$ cat src/rtl/regfile_pkg.sv
// Shared constants for the register-file write-port arbiter.
package regfile_pkg;
  localparam int NREQ = 3;
  localparam int AW   = 5;
  localparam int DW   = 32;
  localparam int PW   = 2;

  localparam int REQ_ALU  = 0;
  localparam int REQ_LOAD = 1;
  localparam int REQ_MDU  = 2;

  localparam logic [AW-1:0] REG_ZERO = '0;
endpackage

$ cat src/rtl/regfile_wr_arbiter_rr_pick.sv
// Circular first-valid search starting at the pointer; returns one-hot grant and encoded index.
module rr_pick #(
  parameter int NREQ = 3,
  parameter int PW   = 2
) (
  input  logic [NREQ-1:0] valid_i,
  input  logic [PW-1:0]   ptr_i,
  output logic [NREQ-1:0] grant_o,
  output logic [PW-1:0]   idx_o,
  output logic            any_o
);

  int j;

  always_comb begin
    grant_o = '0;
    idx_o   = '0;
    any_o   = 1'b0;
    j       = 0;
    for (int k = 0; k < NREQ; k++) begin
      j = int'(ptr_i) + k;
      if (j >= NREQ) j = j - NREQ;
      if (!any_o && valid_i[j]) begin
        any_o      = 1'b1;
        grant_o[j] = 1'b1;
        idx_o      = PW'(j);
      end
    end
  end

endmodule

$ cat src/rtl/regfile_wr_arbiter.sv
// Round-robin arbiter sharing the register-file write port between ALU, load and MDU writeback.
module regfile_wr_arbiter
  import regfile_pkg::*;
#(
  parameter int NREQ = regfile_pkg::NREQ,
  parameter int AW   = regfile_pkg::AW,
  parameter int DW   = regfile_pkg::DW
) (
  input  logic                 clk,
  input  logic                 reset,
  input  logic                 hold_i,
  input  logic [NREQ-1:0]      req_valid_i,
  input  logic [NREQ*AW-1:0]   req_addr_i,
  input  logic [NREQ*DW-1:0]   req_data_i,
  output logic [NREQ-1:0]      req_ready_o,
  output logic                 wr_en_o,
  output logic [AW-1:0]        wr_addr_o,
  output logic [DW-1:0]        wr_data_o,
  output logic [PW-1:0]        rr_ptr_o
);

  logic [PW-1:0]   ptr_q, ptr_d;
  logic            wr_en_q, wr_en_d;
  logic [AW-1:0]   wr_addr_q, wr_addr_d;
  logic [DW-1:0]   wr_data_q, wr_data_d;
  logic [NREQ-1:0] grant;
  logic [PW-1:0]   win_idx;
  logic            any_valid;
  logic            xfer;
  logic [AW-1:0]   win_addr;

  rr_pick #(.NREQ(NREQ), .PW(PW)) u_pick (
    .valid_i (req_valid_i),
    .ptr_i   (ptr_q),
    .grant_o (grant),
    .idx_o   (win_idx),
    .any_o   (any_valid)
  );

  // Reset and hold both mask the grant so no requester sees a transfer it will lose.
  assign req_ready_o = (reset || hold_i) ? '0 : grant;
  assign xfer        = any_valid && !hold_i && !reset;
  assign win_addr    = req_addr_i[win_idx*AW +: AW];

  always_comb begin
    ptr_d     = ptr_q;
    wr_en_d   = 1'b0;
    wr_addr_d = wr_addr_q;
    wr_data_d = wr_data_q;
    if (xfer) begin
      wr_addr_d = win_addr;
      wr_data_d = req_data_i[win_idx*DW +: DW];
      wr_en_d   = (win_addr != REG_ZERO);
      ptr_d     = (win_idx == PW'(NREQ-1)) ? '0 : win_idx + 1'b1;
    end
  end

  always_ff @(posedge clk or posedge reset) begin
    if (reset) begin
      ptr_q     <= '0;
      wr_en_q   <= 1'b0;
      wr_addr_q <= '0;
      wr_data_q <= '0;
    end else begin
      ptr_q     <= ptr_d;
      wr_en_q   <= wr_en_d;
      wr_addr_q <= wr_addr_d;
      wr_data_q <= wr_data_d;
    end
  end

  assign wr_en_o   = wr_en_q;
  assign wr_addr_o = wr_addr_q;
  assign wr_data_o = wr_data_q;
  assign rr_ptr_o  = ptr_q;

endmodule

$ cat config.mk
export PLATFORM = ihp-sg13g2
export DESIGN_NAME = regfile_wr_arbiter
export DESIGN_NICKNAME = d
export VERILOG_FILES = /design/src/rtl/regfile_pkg.sv /design/src/rtl/regfile_wr_arbiter_rr_pick.sv /design/src/rtl/regfile_wr_arbiter.sv
export SDC_FILE = /design/constraint.sdc
export NUM_CORES = 1
export LEC_CHECK = 0
export ABC_CLOCK_PERIOD_IN_PS = 1100
export BUFFER_PORTS_ARGS = -buffer_cell sg13g2_buf_2
export CORE_MARGIN = 24
export CORE_UTILIZATION = 42
export CTS_BUF_LIST = sg13g2_buf_8
export DETAILED_ROUTE_END_ITERATION = 7
export GPL_TIMING_DRIVEN = 0
export PLACE_DENSITY = 0.8
export RECOVER_POWER = 50
export SLEW_MARGIN = 5
export SYNTH_ARGS = -nofsm -noshare
export SYNTH_HDL_FRONTEND = slang
export SYNTH_HIERARCHICAL = 1
export SYNTH_SLANG_ARGS = --single-unit
$ cat constraint.sdc
create_clock -name clk -period 1.1 [get_ports clk]
set_input_delay 0.055 -clock clk [delete_from_list [all_inputs] [get_ports clk]]
set_output_delay 0.055 -clock clk [all_outputs]
set_load 0.02 [all_outputs]
==> flow_metrics.py, run 1 <==
metrics = {
    "floorplanning": {
        "rows": 25,
        "core_um2": 9430,
        "die_w_um": 148,
        "initial_core_util_pct": 44.7,
        "well_tap_count": 0,
        "die_y_um": 148,
        "ios": 160,
        "dieArea_um2": 22000,
    },
    "setup_path": {
        "max_stage_delay_ps": 210,
        "end_kind": "flop",
        "crit_path_max_fanout": 5,
        "cp.arrival_ps": 1350,
        "crit_top_cell": "buf_8",
        "cp_data_required_time_ps": 1140,
        "worstSetupPathType": "reg2reg",
        "critPathSlowestCell": "dfrbpq_2",
        "cp-start-kind": "flop",
        "path_cells": "o21ai_1 -> a21oi_2 -> buf_8 -> buf_8 -> buf_8 -> mux2_1 -> a22oi_1 -> and4_1 -> a21oi_1",
    },
    "placement": {
        "dpl_cell_area_um2": 5910,
        "gp_congestion": 0.594,
        "place.detailed.instances": 423,
        "port_buffers": 159,
        "hpwl_um": 11700,
    },
    "finish": {
        "nets": 581,
        "final_layout_size_suffix_gt1_share_pct": 44.1,
        "layout_commonest_cell": "buf_2",
        "ff_latch_area_um2": 1960,
        "fillers": 409,
        "multi_input_area_um2": 1950,
        "finish.utilization_pct": 75.6,
        "antenna_cells": 0,
        "area_growth_syn_to_layout_pct": 68.9,
        "layout.cells.non_filler": 469,
        "most-common-layout-cells": "buf_2 (149), buf_1 (51), mux2_1 (39)",
        "final_area_um2": 7130,
    },
    "route": {
        "route.vias.total": 2651,
        "firstDrtPassIters": 4,
        "drtIter0Drc": 229,
        "ant_nets": 0,
        "routedWlPerCell_um": 31.6,
        "via_per_inst": 5.65,
        "drt_wl_total_um": 14800,
        "drc": 0,
    },
    "clock_tree": {
        "cts_inserted_buffers": 9,
        "cts_tree": "done",
        "cts_buffer_depth": 2,
        "clkSinkCount": 40,
        "cts_htree_levels": 3,
        "root_buffer": "buf_8",
        "cts_hold_buf": 0,
        "path_clk_slew_ps": 30,
        "insertion_delay_ps": 170,
    },
    "min_path": {
        "min_path_type": "in2reg",
    },
    "yosys": {
        "syn_nets": 355,
        "yosysUniqueCellTypes": 21,
        "ys_ff_latch": 40,
        "synth-seq-area-share_pct": 46.4,
        "ys_warn_count": 4,
        "synth_top_area_share_pct": 46.4,
        "synth_area_per_cell_um2": 17.7,
        "syn-cell-area_um2": 4220,
        "synth_top_area_cell": "dfrbpq_1",
        "synth_cells": 238,
        "yosys-top-cells-area": "dfrbpq_1 (46%), mux2_1 (17%), a22oi_1 (9.5%), a21oi_1 (8.6%), nor2_1 (6.5%)",
    },
    "timing": {
        "slew_headroom_pct": 90.6,
        "hold_viol_final": 0,
        "worstMarginPinSlew_ps": 235,
        "drv_fanout": 0,
        "fin_ws_ps": -208,
        "grt_setup_unrepaired": "yes",
        "fin_crit_ps": 1310,
        "timing.final.crit_share_pct": 119,
        "fmax_ghz": 0.765,
        "finalMaxSlewViolations": 0,
        "finalSetupViolCount": 41,
        "fin_skew_ps": 0.717,
        "finalHoldWorstSlack_ps": 107,
    },
    "outcome": {
        "outcome": "finished, violations left",
        "violations": "negative setup slack",
    },
    "power": {
        "peakVddDrop_mv": 10.1,
        "p_leak_nw": 224,
        "power_density_nw_per_um2": 796,
        "power_mw": 5.68,
    },
    "global_route": {
        "overflow": 0,
        "antenna_found_initial": 0,
        "grt_util_all_layers_pct": 8.85,
        "grt_pass1_vias": 2869,
        "grt_max_degree": 9,
        "grt_pass1_wl_um": 21000,
    },
    "job": {
        "max_cap_violations": 0,
    },
}
==> sequential cells by signal (all words and copies together), names as in the netlist <==
| name | count |
|---|---|
| rr_ptr_o | 2 |
| wr_addr_o | 5 |
| wr_data_o | 32 |
| wr_en_o | 1 |
==> routing by layer <==
layer	global-route usage [%]	vias up	part of all wire, %	wire length [µm]
Metal4	0.231	2	2.5	365
Metal1	-	1356	-	-
Metal3	13.4	63	43	6330
Metal2	22.8	1230	55	8100
Metal5	0	-	0.027	4
==> kinds of logic after synthesis <==
kind of cell	count (synthesis)	synth area share [%]
compound gates	81	19.1
buf+inv	27	8.13
flops	40	46.4
mux	39	16.8
simple gates	51	9.55
==> area by class of cell <==
cell class / count / share of cell area, %
clock inverters: 7 / 0.534
inverters: 5 / 0.407
repair buffers: 216 / 33.3
clock buffers: 9 / 2.98
plain buffers: 21 / 7.81
flip-flops and latches: 40 / 27.5
multi-input cells: 171 / 27.4
==> final timing paths <==
path	startpoint	end	slack, ps	cells after the start
max in group asynchronous	reset	wr_data_o[26]	420	4
min in group asynchronous	reset	wr_data_o[6]	350	3
min reg2reg	wr_data_o[2]	wr_data_o[2]	300	2
min	req_data_i[87]	wr_data_o[23]	110	3
max	rr_ptr_o[0]	wr_en_o	-210	9
max reg2reg	rr_ptr_o[0]	wr_en_o	-210	9
==> power breakdown <==
group          switching (mW)  internal (mW)  total (mW)
sequential              0.114           2.35        2.47
clock                   0.405          0.620        1.03
combinational           0.943           1.24        2.19
total                    1.46           4.21        5.68
==> per-stage QoR <==
| stage | setup TNS [ps] | setup WS [ps] |
|---|---|---|
| floorplan | -1600 | -86.4 |
| global placement | -14280 | -220 |
| detailed placement | -22940 | -682 |
| CTS | -5340 | -180 |
| global route | -8060 | -278 |
| finish | -4710 | -208 |
==> Yosys cell counts <==
library cell	count
and2_1	4
inv_1	5
a21oi_1	40
a22oi_1	37
nor2b_1	2
a221oi_1	1
nor2_2	1
nor2_1	38
buf_4	3
buf_16	1
buf_1	5
nand2_1	1
buf_2	8
nand2b_1	2
dfrbpq_1	40
nand3_1	1
nor2b_2	1
mux2_1	39
buf_8	5
o21ai_1	3
and4_1	1
==> worst max-delay path, delay by kind of cell, from the launching register on <==
family          cells  cell delay, ps
compound gates      4             400
buf+inv             3             240
flops               1             210
simple gates        1             190
mux                 1             150
==> what timing repair did <==
item | in CTS | in global routing
pin swaps | 18 | 22
cloned | 0 | 0
setup buffers | 35 | 7
gates resized for setup | 58 | 34
setup endpoints to repair | 40 | 43
No activity file was read; power rests on OpenSTA's default activity.
==> inputs of run 2 (changes only) <==
--- a/config.mk
+++ b/config.mk
@@ -7,12 +7,13 @@
 export LEC_CHECK = 0
 export ABC_CLOCK_PERIOD_IN_PS = 1100
 export BUFFER_PORTS_ARGS = -buffer_cell sg13g2_buf_2
+export CORE_ASPECT_RATIO = 1.1
 export CORE_MARGIN = 24
-export CORE_UTILIZATION = 42
+export CORE_UTILIZATION = 40
 export CTS_BUF_LIST = sg13g2_buf_8
 export DETAILED_ROUTE_END_ITERATION = 7
 export GPL_TIMING_DRIVEN = 0
-export PLACE_DENSITY = 0.8
+export PLACE_DENSITY = 0.77
 export RECOVER_POWER = 50
 export SLEW_MARGIN = 5
 export SYNTH_ARGS = -nofsm -noshare
==> run 2 against run 1 <==
Effect of this change: the flow still finishes with violations (negative setup slack); critical endpoint is now req_ready_o[1]; worst setup slack got worse by 85 ps; global-route usage decreased by 0.37 points; maximum frequency shrank 6.1%; die area rose by 3.4%; register-to-register slack got worse by 50 ps; non-clock buffer count shrank 3; clock power about the same; first-iteration DRC count up 10%; total power decreased by 3.7%; critical path depth rose by 3; utilization down 7.3 points.
==> flow_metrics.py, run 2 (synthesis gave the netlist of run 1 again) <==
metrics = {
    "global_route": {
        "grt_pass1_wl_um": 20700,
        "use_metal4_pct": 0,
        "antenna_found_initial": 0,
        "grt_util_all_layers_pct": 8.47,
        "use_metal3_pct": 13.1,
        "busiest_layer": "Metal2",
        "grt_pass1_vias": 2734,
        "overflow": 0,
        "metal2_usage_pct": 21.9,
        "grt_max_degree": 9,
    },
    "finish": {
        "final_layout_size_suffix_gt1_share_pct": 39.1,
        "largest_register_ffs": 32,
        "layout.cells.non_filler": 466,
        "area_growth_syn_to_layout_pct": 61.6,
        "nets": 578,
        "layout_commonest_cell": "buf_2",
        "antenna_cells": 0,
        "most-common-layout-cells": "buf_2 (134), buf_1 (74), mux2_1 (39)",
    },
    "setup_path": {
        "cp-start-kind": "flop",
        "ff2ff_path_depth": 10,
        "cp_data_required_time_ps": 1040,
        "path_cells": "o21ai_1 -> a21oi_2 -> buf_1 -> buf_1 -> buf_1 -> buf_1 -> buf_1 -> buf_1 -> buf_1 -> buf_1 -> and2_1 -> buf_2",
        "reg2reg_to": "wr_en_o",
        "crit_path_max_fanout": 5,
        "critPathSlowestCell": "dfrbpq_2",
        "worstSetupPathType": "reg2out",
        "rr_startpoint": "rr_ptr_o[0]",
        "cp.arrival_ps": 1340,
        "max_stage_delay_ps": 200,
        "r2r_slack_ps": -260,
        "end_kind": "primary output",
        "cp-startpoint": "rr_ptr_o[0]",
        "crit_top_cell": "buf_1",
    },
    "min_path": {
        "min_path_type": "in2reg",
        "worstHoldStart": "hold_i",
        "whs_endpoint": "wr_en_o",
        "hold_path_depth": 4,
    },
    "power": {
        "power_density_nw_per_um2": 802,
        "p_leak_nw": 266,
        "peakVddDrop_mv": 6.84,
    },
    "timing": {
        "finalHoldWorstSlack_ps": 97.9,
        "hold_viol_final": 0,
        "fin_crit_ps": 1390,
        "worstMarginPinSlew_ps": 256,
        "fin_ws_ps": -293,
        "finalMaxSlewViolations": 0,
        "grt_setup_unrepaired": "yes",
        "setup_tns_ps": -7510,
        "drv_fanout": 0,
        "timing.final.crit_share_pct": 127,
        "fin_skew_ps": 2.23,
        "slew_headroom_pct": 89.8,
        "finalSetupViolCount": 41,
        "fmax_ghz": 0.718,
    },
    "route": {
        "drc": 0,
        "via_per_inst": 5.68,
        "route.metal3.wl_um": 6270,
        "route.vias.total": 2647,
        "drt_wl_total_um": 14600,
        "drtIter0Drc": 252,
        "routedWlPerCell_um": 31.3,
        "firstDrtPassIters": 4,
        "wl_metal4_um": 397,
        "wirelength_metal2_um": 7900,
        "ant_nets": 0,
    },
    "floorplanning": {
        "core_um2": 9990,
        "initial_core_util_pct": 42.2,
        "well_tap_count": 0,
        "ios": 160,
        "dieArea_um2": 22700,
        "die_y_um": 156,
        "die_w_um": 146,
        "rows": 27,
    },
    "outcome": {
        "violations": "negative setup slack",
        "outcome": "finished, violations left",
    },
    "clock_tree": {
        "cts_tree": "done",
        "path_clk_slew_ps": 30,
        "clkSinkCount": 40,
        "cts_inserted_buffers": 9,
        "cts_hold_buf": 0,
        "insertion_delay_ps": 170,
        "cts_htree_levels": 3,
        "cts_buffer_depth": 2,
        "root_buffer": "buf_8",
    },
    "placement": {
        "place.detailed.instances": 423,
        "hpwl_um": 11800,
        "gp_congestion": 0.588,
        "port_buffers": 159,
    },
    "job": {
        "max_cap_violations": 0,
    },
}
[run 2: cell types whose count changed in the layout (fill, tap and decap cells not counted), sizes merged]
cell  previous run  this run
buf            246       243
[run 2: final cells by class]
cell class | count | area (µm²)
clock inverters | 7 | 38.1
inverters | 5 | 29.0
clock buffers | 9 | 212
flip-flops and latches | 40 | 1960
multi-input cells | 171 | 1960
repair buffers | 212 | 2120
fillers | 482 | 3180
plain buffers | 22 | 499
[run 2: worst max-delay path by stage]
stage               depth (start not counted)              to  slack (ps)
floorplan                                   9         wr_en_o         -90
global placement                            8   wr_data_o[13]        -220
detailed placement                         12   wr_data_o[16]        -680
CTS                                        11   wr_data_o[21]        -210
global route                               10         wr_en_o        -350
finish                                     12  req_ready_o[1]        -290
[run 2: routing by layer]
metal,vias to the layer above,share of wire (%)
Metal5,-,0
Metal4,0,2.7
Metal3,67,43
Metal2,1233,54
Metal1,1347,-
[run 2: metrics by stage]
step | setup slack [ps] | utilization (%) | total power, mW | cell area [µm²]
detailed placement | -677 | 59.1 | 4.06 | 5910
finish | -293 | 68.2 | 5.47 | 6820
global route | -350 | 68.2 | 5.71 | 6820
global placement | -216 | 57.2 | 3.97 | 5720
CTS | -207 | 66.7 | 5.41 | 6670
floorplan | -86.4 | - | 3.41 | 4270
[run 2: critical path, delay by kind of cell, from the launching register on]
family | cells | cell delay [ps]
buffers and inverters | 9 | 680
flip-flops | 1 | 200
AO/OA/AOI/OAI | 2 | 200
AND/OR/NAND/NOR | 1 | 90
[run 2: power breakdown]
group	internal [mW]	total, mW	switching [mW]
clock network	0.620	1.04	0.416
logic	1.06	1.96	0.901
registers	2.35	2.46	0.113
total	4.03	5.47	1.43
[run 2: timing repair]
item	CTS	global route
setup buffers	18	11
endpoints found under the setup margin	40	42
resized for setup	43	19
pin swaps	19	7
==> inputs of run 3 (changes only) <==
--- a/config.mk
+++ b/config.mk
@@ -15,6 +15,7 @@
 export GPL_TIMING_DRIVEN = 0
 export PLACE_DENSITY = 0.77
 export RECOVER_POWER = 50
+export SETUP_SLACK_MARGIN = 0.4
 export SLEW_MARGIN = 5
 export SYNTH_ARGS = -nofsm -noshare
 export SYNTH_HDL_FRONTEND = slang
==> run 3 against run 2 <==
Effect of this change: the run still ends with negative setup slack unresolved; maximum frequency grew 4.0%; die area stayed put; worst setup slack better by 54 ps; non-clock buffer count decreased by 7; clock power barely moved; design area is 0.51% lower; cell count shrank 1.7%; sequential power about the same; first-iteration DRC count decreased by 44%; clock skew up 2.3 ps; combinational power is essentially flat; largest power group unchanged.
==> flow_metrics.py, run 3 (synthesis gave the netlist of run 1 again) <==
metrics = {
    "outcome": {
        "outcome": "finished, violations left",
        "violations": "negative setup slack",
    },
    "route": {
        "route.vias.total": 2584,
        "ant_nets": 0,
        "via_per_inst": 5.64,
        "routedWlPerCell_um": 31.1,
        "firstDrtPassIters": 4,
        "drt_wl_total_um": 14200,
        "wirelength_metal2_um": 7830,
        "wl_metal4_um": 277,
        "drtIter0Drc": 141,
        "drc": 0,
        "route.metal3.wl_um": 6110,
    },
    "min_path": {
        "min_path_type": "in2reg",
    },
    "timing": {
        "slew_headroom_pct": 89.6,
        "drv_fanout": 0,
        "grt_setup_unrepaired": "yes",
        "fin_ws_ps": -239,
        "fin_skew_ps": 4.51,
        "hold_viol_final": 0,
        "fmax_ghz": 0.747,
        "timing.final.crit_share_pct": 122,
        "finalMaxSlewViolations": 0,
        "fin_crit_ps": 1340,
        "finalSetupViolCount": 39,
        "worstMarginPinSlew_ps": 260,
    },
    "finish": {
        "final_area_um2": 6780,
        "layout.cells.non_filler": 458,
        "area_growth_syn_to_layout_pct": 60.7,
        "layout_commonest_cell": "buf_2",
        "most-common-layout-cells": "buf_2 (133), buf_1 (67), mux2_1 (39)",
        "final_layout_size_suffix_gt1_share_pct": 39.3,
        "largest_register_ffs": 32,
        "ff_latch_area_um2": 1960,
        "nets": 571,
        "fillers": 498,
        "antenna_cells": 0,
        "multi_input_area_um2": 1940,
    },
    "clock_tree": {
        "cts_inserted_buffers": 9,
        "cts_buffer_depth": 2,
        "cts_tree": "done",
        "insertion_delay_ps": 170,
        "clkSinkCount": 40,
        "root_buffer": "buf_8",
        "path_clk_slew_ps": 30,
        "cts_htree_levels": 3,
    },
    "setup_path": {
        "worstSetupPathType": "reg2reg",
        "path_cells": "nor2b_2 -> o21ai_1 -> a21oi_2 -> buf_2 -> nor2b_2 -> buf_8 -> buf_1 -> a22oi_1 -> and4_1 -> a21oi_1",
        "cp.arrival_ps": 1380,
        "end_kind": "flop",
        "critPathSlowestCell": "dfrbpq_2",
        "cp_data_required_time_ps": 1140,
        "cp-start-kind": "flop",
        "crit_path_max_fanout": 4,
        "crit_top_cell": "nor2b_2",
        "max_stage_delay_ps": 190,
    },
    "global_route": {
        "overflow": 0,
        "grt_pass1_wl_um": 20400,
        "grt_pass1_vias": 2723,
        "antenna_found_initial": 0,
        "grt_util_all_layers_pct": 8.39,
        "grt_max_degree": 9,
    },
    "placement": {
        "hpwl_um": 11700,
        "place.detailed.instances": 423,
        "port_buffers": 159,
        "gp_congestion": 0.600,
        "dpl_cell_area_um2": 5940,
    },
    "job": {
        "max_cap_violations": 0,
    },
    "power": {
        "peakVddDrop_mv": 13.7,
        "p_leak_nw": 264,
        "power_density_nw_per_um2": 801,
    },
    "floorplanning": {
        "initial_core_util_pct": 42.2,
        "dieArea_um2": 22700,
        "die_w_um": 146,
        "well_tap_count": 0,
        "core_um2": 9990,
        "rows": 27,
        "die_y_um": 156,
        "ios": 160,
    },
}
[run 3: routing by layer]
layer | share of wire (%) | global-route usage, %
Metal2 | 55 | 21.8
Metal3 | 43 | 12.9
Metal4 | 1.9 | 0
Metal5 | 0.091 | 0
[run 3: path summary, 6_finish.rpt]
| kind | startpoint | to | slack, ps | cells after the start |
|---|---|---|---|---|
| min in group asynchronous | reset | wr_data_o[24] | 330 | 3 |
| max reg2reg | rr_ptr_o[0] | wr_en_o | -240 | 10 |
| min | req_data_i[86] | wr_data_o[22] | 110 | 3 |
| max | rr_ptr_o[0] | wr_en_o | -240 | 10 |
| min reg2reg | wr_data_o[13] | wr_data_o[13] | 300 | 2 |
| max in group asynchronous | reset | wr_data_o[29] | 420 | 4 |
[run 3: worst max-delay path, delay by kind of cell (launching register included)]
family | cells | cell delay [ps]
compound gates | 4 | 390
simple gates | 3 | 360
buf+inv | 3 | 260
flops | 1 | 190
[run 3: final cells by class]
cell class | count | area share [%]
clock inverters | 6 | 0.481
clock buffers | 9 | 3.13
multi-input cells | 171 | 28.6
flip-flops and latches | 40 | 28.9
plain buffers | 22 | 7.25
repair buffers | 205 | 31.1
inverters | 5 | 0.428
[run 3: metrics by stage]
stage          hold WS, ps  total power, mW  worst slack, ps  TNS, ps  utilization (%)
5_1_grt               97.0             5.68             -318    -9180             67.9
2_1_floorplan          177             3.43            -85.1    -1510                -
3_5_place_dp           271             4.09             -710   -23460             59.5
3_3_place_gp           266             4.00             -224    -6700             57.6
6_report               111             5.43             -239    -5990             67.9
4_1_cts               89.7             5.49             -189    -5640             68.3
[run 3: timing repair]
| action | in CTS | in global routing |
|---|---|---|
| gates resized for setup | 52 | 3 |
| pin swaps | 17 | 9 |
| setup endpoints to repair | 43 | 43 |
| setup buffers | 19 | 1 |
| hold buffers | 0 | 0 |
[run 3: power breakdown]
part | switching, mW | total [mW] | internal (mW)
registers | 0.110 | 2.46 | 2.35
clock network | 0.401 | 1.02 | 0.617
logic | 0.887 | 1.95 | 1.07
